$ cat config.mk
export PLATFORM = asap7
export DESIGN_NAME = axi_s_m
export DESIGN_NICKNAME = d
export VERILOG_FILES = /design/src/rtl/axi_s_pkg.sv /design/src/rtl/axi_s_fifo.sv /design/src/rtl/axi_s_m.sv
export SDC_FILE = /design/constraint.sdc
export NUM_CORES = 1
export LEC_CHECK = 0
export ABC_AREA = 1
export BUFFER_PORTS_ARGS = -buffer_cell BUFx2_ASAP7_75t_R
export CELL_PAD_IN_SITES_DETAIL_PLACEMENT = 1
export CELL_PAD_IN_SITES_GLOBAL_PLACEMENT = 1
export CORE_MARGIN = 1.2
export CORE_UTILIZATION = 49
export CORNER = BC
export CTS_CLUSTER_DIAMETER = 25
export DETAILED_ROUTE_END_ITERATION = 10
export PLACE_DENSITY_LB_ADDON = 0.25
export RECOVER_POWER = 25
export SLEW_MARGIN = 40
export SYNTH_ARGS = -nofsm -noshare
export SYNTH_HDL_FRONTEND = slang
export SYNTH_SLANG_ARGS = --single-unit
$ cat constraint.sdc
# times in ps, capacitances in fF
create_clock -name m_aclk -period 290 [get_ports m_aclk]
set_clock_uncertainty 15 [all_clocks]
set_input_delay 58 -clock m_aclk [delete_from_list [all_inputs] [get_ports m_aclk]]
set_output_delay 58 -clock m_aclk [all_outputs]
set_load 2 [all_outputs]
$ cat src/rtl/axi_s_pkg.sv
// Shared AXI-Stream definitions for the axi_s_m master and axi_s_s slave stages.
package axi_s_pkg;

  localparam int AXIS_DATA_W = 8;

  typedef logic [AXIS_DATA_W-1:0] axis_data_t;

  // Counter width that stays legal (>= 1 bit) when the count range is a single value.
  function automatic int cnt_w(input int n);
    return (n > 1) ? $clog2(n) : 1;
  endfunction

endpackage

$ cat src/rtl/axi_s_fifo.sv
// Synchronous first-word-fall-through FIFO; rdata always shows the head entry.
// Occupancy is tracked explicitly so pointers can wrap naturally.
module axi_s_fifo
  import axi_s_pkg::*;
#(
  parameter int DEPTH = 8
) (
  input  logic                     clk,
  input  logic                     rst_n,
  input  logic                     push,
  input  logic                     pop,
  input  logic [AXIS_DATA_W-1:0]   wdata,
  output logic [AXIS_DATA_W-1:0]   rdata,
  output logic                     full,
  output logic                     empty,
  output logic [$clog2(DEPTH):0]   level
);

  localparam int PW = $clog2(DEPTH);
  localparam int LW = PW + 1;
  localparam logic [PW-1:0] PTR_ONE = PW'(1);
  localparam logic [LW-1:0] LVL_ONE = LW'(1);
  localparam logic [LW-1:0] LVL_FULL = LW'(DEPTH);

  axis_data_t      mem_r [DEPTH];
  logic [PW-1:0]   wr_ptr_r;
  logic [PW-1:0]   rd_ptr_r;
  logic [LW-1:0]   level_r;
  logic            push_s;
  logic            pop_s;

  // Writes into a full FIFO or reads from an empty one are ignored.
  assign push_s = push && !full;
  assign pop_s  = pop && !empty;

  // Storage array; contents are don't-care until written.
  always_ff @(posedge clk) begin
    if (push_s) begin
      mem_r[wr_ptr_r] <= wdata;
    end
  end

  // Pointer and occupancy registers.
  always_ff @(posedge clk or negedge rst_n) begin
    if (!rst_n) begin
      wr_ptr_r <= {PW{1'b0}};
      rd_ptr_r <= {PW{1'b0}};
      level_r  <= {LW{1'b0}};
    end else begin
      if (push_s) begin
        wr_ptr_r <= wr_ptr_r + PTR_ONE;
      end
      if (pop_s) begin
        rd_ptr_r <= rd_ptr_r + PTR_ONE;
      end
      case ({push_s, pop_s})
        2'b10:   level_r <= level_r + LVL_ONE;
        2'b01:   level_r <= level_r - LVL_ONE;
        default: level_r <= level_r;
      endcase
    end
  end

  assign full  = (level_r == LVL_FULL);
  assign empty = (level_r == {LW{1'b0}});
  assign level = level_r;
  assign rdata = mem_r[rd_ptr_r];

endmodule

$ cat src/rtl/axi_s_m.sv
// AXI-Stream master: buffers producer bytes and emits fixed-length packets with generated tlast.
// Optional stall counter output is enabled by defining AXIS_M_STALL_CNT_EN.
module axi_s_m
  import axi_s_pkg::*;
#(
  parameter int DEPTH   = 8,
  parameter int PKT_LEN = 4
) (
  input  logic                     m_aclk,
  input  logic                     m_resetn,
  input  logic [AXIS_DATA_W-1:0]   din,
  input  logic                     din_valid,
  output logic                     din_ready,
  output logic                     m_tvalid,
  input  logic                     m_tready,
  output logic [AXIS_DATA_W-1:0]   m_tdata,
  output logic                     m_tlast,
  output logic                     pkt_done,
  output logic [$clog2(DEPTH):0]   level
`ifdef AXIS_M_STALL_CNT_EN
  ,
  output logic [31:0]              stall_cnt
`endif
);

  localparam int BW = cnt_w(PKT_LEN);
  localparam logic [BW-1:0] BEAT_LAST = BW'(PKT_LEN - 1);
  localparam logic [BW-1:0] BEAT_ONE  = BW'(1);

  logic            push_s;
  logic            pop_s;
  logic            full_s;
  logic            empty_s;
  axis_data_t      head_s;
  logic            last_beat_s;
  logic [BW-1:0]   beat_cnt_r;
  logic [BW-1:0]   beat_cnt_nxt_s;
  logic            pkt_done_r;

  assign push_s = din_valid && din_ready;
  assign pop_s  = m_tvalid && m_tready;

  axi_s_fifo #(
    .DEPTH (DEPTH)
  ) u_fifo (
    .clk   (m_aclk),
    .rst_n (m_resetn),
    .push  (push_s),
    .pop   (pop_s),
    .wdata (din),
    .rdata (head_s),
    .full  (full_s),
    .empty (empty_s),
    .level (level)
  );

  // No same-cycle bypass: a slot freed by a pop is offered only on the next cycle.
  assign din_ready   = !full_s;
  assign m_tvalid    = !empty_s;
  assign m_tdata     = head_s;
  assign last_beat_s = (beat_cnt_r == BEAT_LAST);
  assign m_tlast     = m_tvalid && last_beat_s;

  // Beat position within the packet advances only on accepted beats.
  always_comb begin
    beat_cnt_nxt_s = beat_cnt_r;
    if (pop_s) begin
      if (last_beat_s) begin
        beat_cnt_nxt_s = {BW{1'b0}};
      end else begin
        beat_cnt_nxt_s = beat_cnt_r + BEAT_ONE;
      end
    end else begin
      beat_cnt_nxt_s = beat_cnt_r;
    end
  end

  // Framing counter and end-of-packet pulse.
  always_ff @(posedge m_aclk or negedge m_resetn) begin
    if (!m_resetn) begin
      beat_cnt_r <= {BW{1'b0}};
      pkt_done_r <= 1'b0;
    end else begin
      beat_cnt_r <= beat_cnt_nxt_s;
      pkt_done_r <= pop_s && last_beat_s;
    end
  end

  assign pkt_done = pkt_done_r;

`ifdef AXIS_M_STALL_CNT_EN
  logic [31:0] stall_cnt_r;

  // Saturating count of cycles where a valid beat is held off by the slave.
  always_ff @(posedge m_aclk or negedge m_resetn) begin
    if (!m_resetn) begin
      stall_cnt_r <= 32'h0000_0000;
    end else if (m_tvalid && !m_tready && (stall_cnt_r != 32'hFFFF_FFFF)) begin
      stall_cnt_r <= stall_cnt_r + 32'h0000_0001;
    end else begin
      stall_cnt_r <= stall_cnt_r;
    end
  end

  assign stall_cnt = stall_cnt_r;
`endif

endmodule

==> flow_summary_export.csv, run 1 <==
group,metric,value,unit
outcome,outcome,"completed",
drt,drcViolationCount,0,
floorplanning,die_w,13.2,um
layout,syn_to_final_growth,10.9,%
power,cellPowerDensity,39000,mW/mm^2
logic_synthesis,syn_avg_cell_area,0.131,um^2
layout,utilization,56.1,%
sta,fin_crit_sh,97.3,%
setup_path,path_max_fanout,13,
logic_synthesis,synth_area,57.2,um^2
setup_path,crit_arrival,209,ps
setup_path,crit_path_end_kind,"output pin",
sta,rsz0062_at_grt,"yes",
cts,clk_path_buf_depth,2,
logic_synthesis,synth-main-ff-cell,"DFFHQNx1",
cts,cts_root_buffer,"BUFx4",
power,p_sw_share,38.7,%
layout,mostFrequentLayoutCell,"NAND2x1",
drt,drt_iter0_drc,88,
logic_synthesis,yosysTopAreaCellShare,32.6,%
drt,post_drt_wl_per_cell,1.84,um
logic_synthesis,synthTopCellsByArea,"DFFHQNx1 33%, OAI21x1 12%, NAND2x1 10%",
cts,cts.clk_slew.worst_paths,19,ps
placed_design,post-place-ws,34.5,ps
power,ir_drop,0.0124,V
sta,finalHoldViolCount,0,
grt,overflow,0,
sta,min_period,282,ps
setup_path,crit_start,"u_fifo.rd_ptr_r[0]$_DFFE_PN0P_",
placed_design,hpwlAfterDp,763,um
layout,final_nets,492,
drt,drt-m2-wl,463,um
logic_synthesis,async_reset_ff_share,16.9,%
power,combPwrFrac,50.6,%
cts,cts_tree,"done",
grt,track_usage,7.61,%
cts,clk_latency,48,ps
placed_design,gp_congestion,0.544,
logic_synthesis,syn_inst,437,
power,p_int,1.52,mW
sta,setup_viol,0,
floorplanning,core,113,um^2
layout,mostFrequentLayoutCells,"69 x NAND2x1, 65 x INVx1, 64 x DFFHQNx1, 61 x OAI21x1, 41 x AO21x1",
sta,setup_slack,7.80,ps
worst_hold_path,hp-class,"primary input to asynchronous set/reset pin",
grt,grt_pass1_vias,3579,
layout,multi_input_area,28.4,um^2
sta,tightestPinTransition,105,ps
logic_synthesis,synth.distinct_cells,27,
setup_path,required,217,ps
grt,grt_max_degree,27,
floorplanning,io_pins,28,
setup_path,reg2reg_from,"u_fifo.level[2]$_DFFE_PN0P_",
power,power.switching,0.957,mW
setup_path,worstSetupStartpointType,"flop",
placed_design,portBuffers,27,
logic_synthesis,ys_seq_area_share,41.2,%
floorplanning,design.die.area,174,um^2
drt,drtPass1Iterations,3,
drt,vias,3631,
floorplanning,rows,39,
floorplanning,start_util,50.5,%
setup_path,critPathKind,"flop to output pin",
drt,route.m4.wl,49,um
layout,n_antenna_cell,0,
power,p_leak,34.8,nW
cts,numClockSinks,77,
power,sequentialPowerShare,34.4,%
logic_synthesis,synth_warnings,1,
grt,grt_first_pass_wirelength,1710,um
cts,htreeDepth,3,
logic_synthesis,synth-seq-cells,77,
power,pwr-share-clk,15.0,%
sta,fmax,3540,MHz
sta,hold_slack,6.95,ps
flow_run,maxCapViolations,0,
sta,slew-limit-headroom,67.1,%
drt,drt-total-wl,1030,um
layout,drive_above_1_share,24.0,%
drt,wl_m3,492,um
cts,cts_made_buffers,9,
drt,viasPerCell,6.46,
layout,seqCellArea,23.6,um^2
drt,antenna_left,0,
floorplanning,die_h,13.2,um
logic_synthesis,synth_top_area_cell,"DFFHQNx1",
layout,n_fill_cell,805,
sta,final_max_slew_viol_count,0,
## kinds of logic after synthesis
kind of cell             count (synthesis)  share of synthesized area [%]
AND/OR/NAND/NOR                        114                           18.8
other                                    1                         0.0765
AO/OA/AOI/OAI                          149                           27.9
adder cells (fa/ha/maj)                  1                          0.357
XOR/XNOR                                 9                           2.52
flip-flops                              77                           41.2
buffers and inverters                   86                           9.07
## through the flow
| stage | area [um^2] | instances | TNS (ps) | power [mW] |
|---|---|---|---|---|
| after floorplan | 57.7 | 449 | 0 | 1.94 |
| after global placement | 60.4 | 543 | 0 | 2.08 |
| after detailed placement | 60.4 | 543 | 0 | 2.10 |
| after CTS | 63.4 | 562 | 0 | 2.48 |
| after global routing | 63.5 | 562 | -5.18 | 2.57 |
| final | 63.5 | 562 | 0 | 2.47 |
## registers in the layout, summed over array words and instances (netlist names)
signal,flops
pkt_done,1
beat_cnt_r,2
u_fifo.level,4
u_fifo.rd_ptr_r,3
u_fifo.wr_ptr_r,3
u_fifo.mem_r,64
## final timing paths
| kind | to | slack, ps | depth (start not counted) |
|---|---|---|---|
| worst max-delay path | m_tdata[4] | 8 | 7 |
| worst min-delay path | u_fifo.level[2]$_DFFE_PN0P_ | 7 | 2 |
| worst max register to register | u_fifo.level[2]$_DFFE_PN0P_ | 36 | 10 |
| worst min register to register | u_fifo.mem_r[4][1]$_DFFE_PP_ | 29 | 2 |
| max in group asynchronous | u_fifo.rd_ptr_r[2]$_DFFE_PN0P_ | 241 | 2 |
| min in group m_aclk | u_fifo.mem_r[2][7]$_DFFE_PP_ | 10 | 2 |
## area by class of cell
| cell class | instances | share of cell area, % |
|---|---|---|
| Sequential cell | 77 | 37.2 |
| Clock inverter | 2 | 0.276 |
| Multi-Input combinational cell | 273 | 44.8 |
| Tie cell | 13 | 0.896 |
| Tap cell | 78 | 3.58 |
| Inverter | 68 | 4.80 |
| Timing Repair Buffer | 37 | 4.78 |
| Clock buffer | 14 | 3.68 |
## per-layer routing
metal | global-route usage, % | share of wire [%] | vias up
M3 | 14.6 | 48 | 106
M1 | - | - | 1462
M5 | 2.49 | 2.7 | 0
M7 | 0 | 0 | -
M2 | 18.1 | 45 | 2033
M4 | 1.99 | 4.7 | 30
M6 | 0 | 0 | 0
## cells in the mapped netlist, drive strengths merged (2+ instances only)
master     number
NAND2          79
INV            68
DFFHQN         64
OAI21          61
AO21           41
OA21           34
NOR2           27
BUF            18
DFFASRHQN      13
XOR2            8
AO22            6
AND3            4
AOI21           4
AND2            3
AOI221          2
## what timing repair did
| action | 4_1_cts | 5_1_grt |
|---|---|---|
| hold buffers | 1 | 0 |
| setup buffers | 2 | 0 |
| hold endpoints to repair | 13 | 0 |
| endpoints found under the setup margin | 8 | 3 |
| gates cloned | 0 | 0 |
| gates resized for setup | 4 | 6 |
## power groups by stage
stage	clock (mW)	combinational, mW	sequential [mW]
floorplan	0	1.09	0.856
global placement	0	1.21	0.871
detailed placement	0	1.23	0.874
CTS	0.375	1.26	0.852
global route	0.387	1.32	0.861
finish	0.372	1.25	0.851
## worst max-delay path, cell delays in order (launching register included)
cell and delay, ps:
DFFASRHQNx1 47, INVx1 16, BUFx6f 20, NOR2x2 15, AO22x1 26, OAI21x1 11
NAND2x1 7, BUFx2 15
(Power assumes the default switching activity.)
==> run 2, diff against run 1 <==
==> constraint.sdc (replaced) <==
# times in ps, capacitances in fF
create_clock -name m_aclk -period 290 [get_ports m_aclk]
set_clock_uncertainty 15 [all_clocks]
set_input_delay 14.5 -clock m_aclk [delete_from_list [all_inputs] [get_ports m_aclk]]
set_output_delay 14.5 -clock m_aclk [all_outputs]
set_load 2 [all_outputs]
==> run 2 against run 1 <==
Setup slack gained 20 ps. Final area grew 3.4%. Sequential cell count is the same. Sequential power is essentially flat. Register-to-register slack gained 2 ps. Power grew 0.38%. Clock power shrank 4%. First-iteration DRC count shrank 26%. Sequential share of layout area shrank 1.2 points. Count of clock-buffer cells in the layout is the same. Highest routed layer unchanged. Via count grew 4.0%. Core utilization grew 1.9 points.
==> flow_summary_export.csv, run 2 (synthesis gave the netlist of run 1 again) <==
group,metric,value,unit
setup_path,rrSetupSlack,38,ps
setup_path,cp_cell_sequence,"INVx1 -> BUFx3 -> OA21x2 -> OA21x2 -> OAI21x1 -> NAND2x1 -> BUFx2",
placed_design,hpwlAfterDp,743,um
setup_path,r2r_end,"u_fifo.level[2]$_DFFE_PN0P_",
power,p_int,1.52,mW
cts,cts_tree,"done",
sta,fmax,3810,MHz
cts,clk_path_buf_depth,2,
flow_run,maxCapViolations,0,
drt,drtPass1Iterations,2,
drt,vias,3778,
setup_path,path_buf_inv,3,
cts,htreeDepth,3,
drt,viasPerCell,6.34,
layout,final_nets,526,
sta,setup_tns,0,ps
sta,setup_viol,0,
setup_path,required,261,ps
setup_path,critPathKind,"flop to output pin",
power,pwr-share-clk,14.4,%
power,power.switching,0.966,mW
drt,wl_m3,528,um
power,p_sw_share,38.9,%
cts,cts_root_buffer,"BUFx4",
placed_design,placed_area,60.3,um^2
worst_hold_path,min_to,"u_fifo.mem_r[3][1]$_DFFE_PP_",
power,sequentialPowerShare,34.2,%
layout,multi_input_area,28.4,um^2
setup_path,cp_common_cell,"OA21x2",
layout,syn_to_final_growth,14.7,%
layout,largest_reg_flops,64,
layout,drive_above_1_share,28.4,%
layout,n_antenna_cell,0,
cts,cts_made_buffers,9,
floorplanning,start_util,50.5,%
worst_hold_path,min-delay-start,"din[1]",
grt,grt_pass1_vias,3705,
setup_path,crit_arrival,233,ps
drt,antenna_left,0,
power,p_leak,36.0,nW
cts,cts.clk_slew.worst_paths,19,ps
setup_path,max_stage_delay,44,ps
floorplanning,die_h,13.2,um
drt,drt-m2-wl,467,um
drt,drt-total-wl,1080,um
layout,n_fill_cell,843,
sta,fin_crit_sh,90.5,%
sta,rsz0062_at_grt,"no",
cts,post_cts_resized,0,
cts,numClockSinks,77,
power,ir_drop,0.0136,V
power,cellPowerDensity,37800,mW/mm^2
placed_design,portBuffers,27,
grt,track_usage,7.82,%
layout,mostFrequentLayoutCell,"NAND2x1",
setup_path,reg2reg_from,"u_fifo.level[2]$_DFFE_PN0P_",
sta,hold_slack,2.92,ps
setup_path,path_delay_family,"buffers and inverters",
layout,mostFrequentLayoutCells,"68 x NAND2x1, 67 x INVx1, 64 x DFFHQNx1, 62 x BUFx2, 61 x OAI21x1",
drt,drcViolationCount,0,
placed_design,gp_congestion,0.553,
setup_path,path_max_fanout,12,
layout,seqCellArea,23.6,um^2
grt,grt_max_degree,27,
drt,post_drt_wl_per_cell,1.81,um
floorplanning,io_pins,28,
sta,final_max_slew_viol_count,0,
placed_design,dp.cells,542,
setup_path,crit_path_end_kind,"output pin",
grt,grt_first_pass_wirelength,1770,um
layout,finalNonFillerCells,596,
outcome,outcome,"completed",
setup_path,worstSetupStartpointType,"flop",
layout,final_area,65.6,um^2
drt,route.m4.wl,55,um
drt,drt_iter0_drc,65,
worst_hold_path,hp-class,"primary input to flop",
floorplanning,core,113,um^2
sta,finalHoldViolCount,0,
cts,clk_latency,48,ps
worst_hold_path,hold_depth,5,
sta,min_period,262,ps
floorplanning,die_w,13.2,um
setup_path,r2r_cells,10,
setup_path,crit_slowest_cell,"DFFASRHQNx1",
sta,slew-limit-headroom,70.2,%
layout,utilization,58.0,%
floorplanning,rows,39,
power,combPwrFrac,51.4,%
layout,regMostFlops,"u_fifo.mem_r",
sta,tightestPinTransition,95.4,ps
floorplanning,design.die.area,174,um^2
grt,overflow,0,
==> run 2: cell types whose count changed in the layout (fill, tap and decap cells not counted) <==
cell     previous run  this run
NAND2x2            10        11
BUFx12              2         1
INVx1              65        67
NOR2x2              4         2
BUFx2              29        62
INVx5               1         0
INVx2               2         0
BUFx3               5         9
NAND2x1            69        68
NOR2x1             23        25
BUFx6f              3         1
INVx6               0         1
==> run 2: how the worst max path moves through the flow <==
stage                     depth (start not counted)  slack [ps]                            from                          end
after floorplan                                   9          43     u_fifo.level[0]$_DFFE_PN0P_  u_fifo.level[2]$_DFFE_PN0P_
after global placement                           10          45     u_fifo.level[2]$_DFFE_PN0P_  u_fifo.level[2]$_DFFE_PN0P_
after detailed placement                         10          39     u_fifo.level[2]$_DFFE_PN0P_  u_fifo.level[2]$_DFFE_PN0P_
after CTS                                         6          10  u_fifo.rd_ptr_r[1]$_DFFE_PN0P_                   m_tdata[1]
after global routing                              7          15  u_fifo.rd_ptr_r[0]$_DFFE_PN0P_                   m_tdata[1]
final                                             7          28  u_fifo.rd_ptr_r[0]$_DFFE_PN0P_                   m_tdata[1]
==> run 2: per-stage QoR <==
step	total power, mW	setup WS (ps)
floorplan	1.94	42.9
detailed placement	2.10	38.8
global route	2.57	15.2
global placement	2.08	44.5
CTS	2.47	9.74
finish	2.48	27.5
==> run 2: power by group through the flow <==
stage | registers [mW] | logic, mW | clock network (mW)
4_1_cts | 0.860 | 1.25 | 0.359
5_1_grt | 0.858 | 1.34 | 0.373
6_report | 0.848 | 1.28 | 0.358
3_3_place_gp | 0.874 | 1.21 | 0
3_5_place_dp | 0.876 | 1.22 | 0
2_1_floorplan | 0.856 | 1.09 | 0
==> run 2: per-layer routing <==
metal | vias up | global-route usage [%] | part of all wire, %
M1 | 1530 | - | -
M6 | 0 | 0 | 0
M2 | 2104 | 18.1 | 43
M7 | - | 0 | 0
M3 | 108 | 15.4 | 49
M4 | 36 | 1.81 | 5.1
M5 | 0 | 2.77 | 2.8
==> run 2: repair_timing <==
action,4_1_cts,5_1_grt
endpoints found under the hold margin,80,0
setup endpoints to repair,0,3
hold buffers,33,0
setup buffers,0,5
==> run 2: final cells by class <==
cell class                 instances  area share, %
timing repair buffer              71           8.20
sequential                        77           36.0
tap                               78           3.47
clock inverter                     2          0.289
clock buffer                      14           3.38
tie                               13          0.867
inverter                          68           4.60
multi-input combinational        273           43.2
==> run 2: worst reg2reg max path, stage by stage (launching register included) <==
cell	delay [ps]
DFFASRHQNx1	61
NAND2x1	20
INVx1	13
AOI21x1	17
NAND2x1	16
INVx1	13
FAx1	17
XOR2x2	31
AND3x1	21
NOR2x1	10
NAND2x1	9
==> run 3, diff against run 2 <==
==> constraint.sdc (replaced) <==
# times in ps, capacitances in fF
create_clock -name m_aclk -period 290 [get_ports m_aclk]
set_clock_uncertainty 15 [all_clocks]
set_input_delay 43.5 -clock m_aclk [delete_from_list [all_inputs] [get_ports m_aclk]]
set_output_delay 43.5 -clock m_aclk [all_outputs]
set_load 2 [all_outputs]
==> run 3 against run 2 <==
Setup slack lost 21 ps. Cell count shrank 5.5%. Sequential power is essentially flat. Clock power shrank 21%.
==> flow_summary_export.csv, run 3 (synthesis gave the netlist of run 1 again) <==
group,metric,value,unit
setup_path,reg2reg_from,"u_fifo.level[2]$_DFFE_PN0P_",
setup_path,rrSetupSlack,41,ps
setup_path,crit_path_end_kind,"output pin",
floorplanning,rows,39,
power,p_sw_share,39.9,%
floorplanning,core,113,um^2
grt,overflow,0,
cts,htreeDepth,3,
setup_path,worstSetupStartpointType,"flop",
layout,drive_above_1_share,23.9,%
sta,slew-limit-headroom,69.7,%
grt,grt_pass1_vias,3618,
layout,mostFrequentLayoutCells,"69 x NAND2x1, 65 x INVx1, 64 x DFFHQNx1, 61 x OAI21x1, 41 x AO21x1",
sta,final_max_slew_viol_count,0,
worst_hold_path,min-delay-start,"m_tready",
cts,clk_path_buf_depth,2,
drt,drcViolationCount,0,
sta,setup_tns,0,ps
grt,globalRoutem3Util,14.7,%
setup_path,max_stage_delay,46,ps
setup_path,cp_cell_sequence,"BUFx4 -> NOR2x2 -> AO22x1 -> OAI21x1 -> NAND2x1 -> BUFx2",
power,sequentialPowerShare,35.9,%
flow_run,maxCapViolations,0,
outcome,outcome,"completed",
floorplanning,die_h,13.2,um
placed_design,portBuffers,27,
layout,largest_reg_flops,64,
grt,m4_usage,1.72,%
placed_design,gp_congestion,0.551,
worst_hold_path,hp-class,"primary input to flop",
drt,post_drt_wl_per_cell,1.86,um
sta,fin_crit_sh,97.6,%
drt,antenna_left,0,
layout,n_fill_cell,834,
drt,route.m4.wl,63,um
drt,drt-total-wl,1050,um
grt,grt_max_degree,27,
sta,min_period,283,ps
setup_path,r2r_end,"u_fifo.level[2]$_DFFE_PN0P_",
drt,drt-m2-wl,452,um
floorplanning,design.die.area,174,um^2
power,p_leak,33.8,nW
sta,rsz0062_at_grt,"no",
cts,numClockSinks,77,
worst_hold_path,min_to,"pkt_done$_DFF_PN0_",
power,cellPowerDensity,37800,mW/mm^2
floorplanning,io_pins,28,
cts,clk_latency,47,ps
setup_path,path_max_fanout,26,
grt,grtUsagem2,18.5,%
grt,grt_first_pass_wirelength,1750,um
layout,n_antenna_cell,0,
sta,fmax,3530,MHz
drt,drt_iter0_drc,63,
power,ir_drop,0.0107,V
drt,wl_m3,500,um
cts,cts.clk_slew.worst_paths,18,ps
cts,cts_root_buffer,"BUFx4",
sta,setup_viol,0,
sta,hold_slack,5.82,ps
drt,viasPerCell,6.42,
power,combPwrFrac,52.1,%
drt,drtPass1Iterations,4,
grt,busiest_layer,"M2",
setup_path,critPathKind,"flop to output pin",
layout,final_nets,494,
power,pwr-share-clk,12.0,%
drt,vias,3613,
worst_hold_path,hold_depth,3,
sta,finalHoldViolCount,0,
sta,tightestPinTransition,96.9,ps
floorplanning,die_w,13.2,um
layout,mostFrequentLayoutCell,"NAND2x1",
floorplanning,start_util,50.5,%
setup_path,crit_arrival,225,ps
layout,regMostFlops,"u_fifo.mem_r",
power,power.switching,0.945,mW
setup_path,path_buf_inv,2,
placed_design,hpwlAfterDp,764,um
setup_path,required,232,ps
cts,cts_made_buffers,9,
layout,syn_to_final_growth,9.51,%
cts,cts_tree,"done",
grt,track_usage,7.69,%
setup_path,r2r_cells,10,
power,p_int,1.42,mW
setup_path,crit_slowest_cell,"DFFASRHQNx1",
setup_path,path_delay_family,"buffers and inverters",
run 3: worst reg2reg max path: cells and delay by family (launching register included):
kind / cells / stage delay [ps]
flops: 1 / 60
fa+ha+maj: 1 / 16
buf+inv: 2 / 27
simple gates: 5 / 73
xor+xnor: 1 / 30
compound gates: 1 / 16
run 3: worst max-delay path by stage:
stage	cells past startpoint	from	slack, ps	end
final	6	u_fifo.rd_ptr_r[0]$_DFFE_PN0P_	7	m_tdata[0]
after global routing	6	u_fifo.rd_ptr_r[0]$_DFFE_PN0P_	0.2	m_tdata[0]
after CTS	6	u_fifo.rd_ptr_r[0]$_DFFE_PN0P_	5	m_tdata[0]
after detailed placement	10	u_fifo.level[2]$_DFFE_PN0P_	39	u_fifo.level[2]$_DFFE_PN0P_
after global placement	10	u_fifo.level[2]$_DFFE_PN0P_	45	u_fifo.level[2]$_DFFE_PN0P_
after floorplan	9	u_fifo.level[0]$_DFFE_PN0P_	43	u_fifo.level[2]$_DFFE_PN0P_
run 3: layout make-up:
cell class,count,area (um^2),share of cell area (%)
Sequential cell,77,23.6,37.7
Clock inverter,2,0.175,0.279
Clock buffer,13,1.62,2.58
Timing Repair Buffer,39,2.99,4.77
Inverter,68,3.05,4.86
Tap cell,78,2.27,3.63
Multi-Input combinational cell,273,28.4,45.3
Tie cell,13,0.569,0.908
run 3: power by group through the flow:
| stage | Clock [mW] | Sequential [mW] | Combinational, mW |
|---|---|---|---|
| floorplan | 0 | 0.856 | 1.09 |
| global placement | 0 | 0.864 | 1.22 |
| detailed placement | 0 | 0.868 | 1.24 |
| CTS | 0.287 | 0.853 | 1.25 |
| global route | 0.300 | 0.861 | 1.30 |
| finish | 0.284 | 0.851 | 1.23 |
run 3: layer usage:
layer	part of all wire, %	vias up
M7	0	-
M6	0	0
M5	2.8	0
M4	6.0	28
M3	48	137
M2	43	1983
M1	-	1465
run 3: per-stage QoR:
step                instances  instance area, um^2  util, %  setup WS, ps  power, mW
floorplan                 449                 57.7        -          42.9       1.94
global placement          542                 60.4     53.4          44.7       2.08
detailed placement        542                 60.4     53.4          38.6       2.10
CTS                       563                 62.7     55.4          5.08       2.39
global route              563                 62.6     55.4         0.165       2.46
finish                    563                 62.6     55.4          7.00       2.37
run 3: timing repair:
item,in CTS,in global routing
hold endpoints to repair,21,0
setup buffers,0,0
resized for setup,1,2
setup endpoints to repair,3,7
hold buffers,6,0
pin swaps,0,0
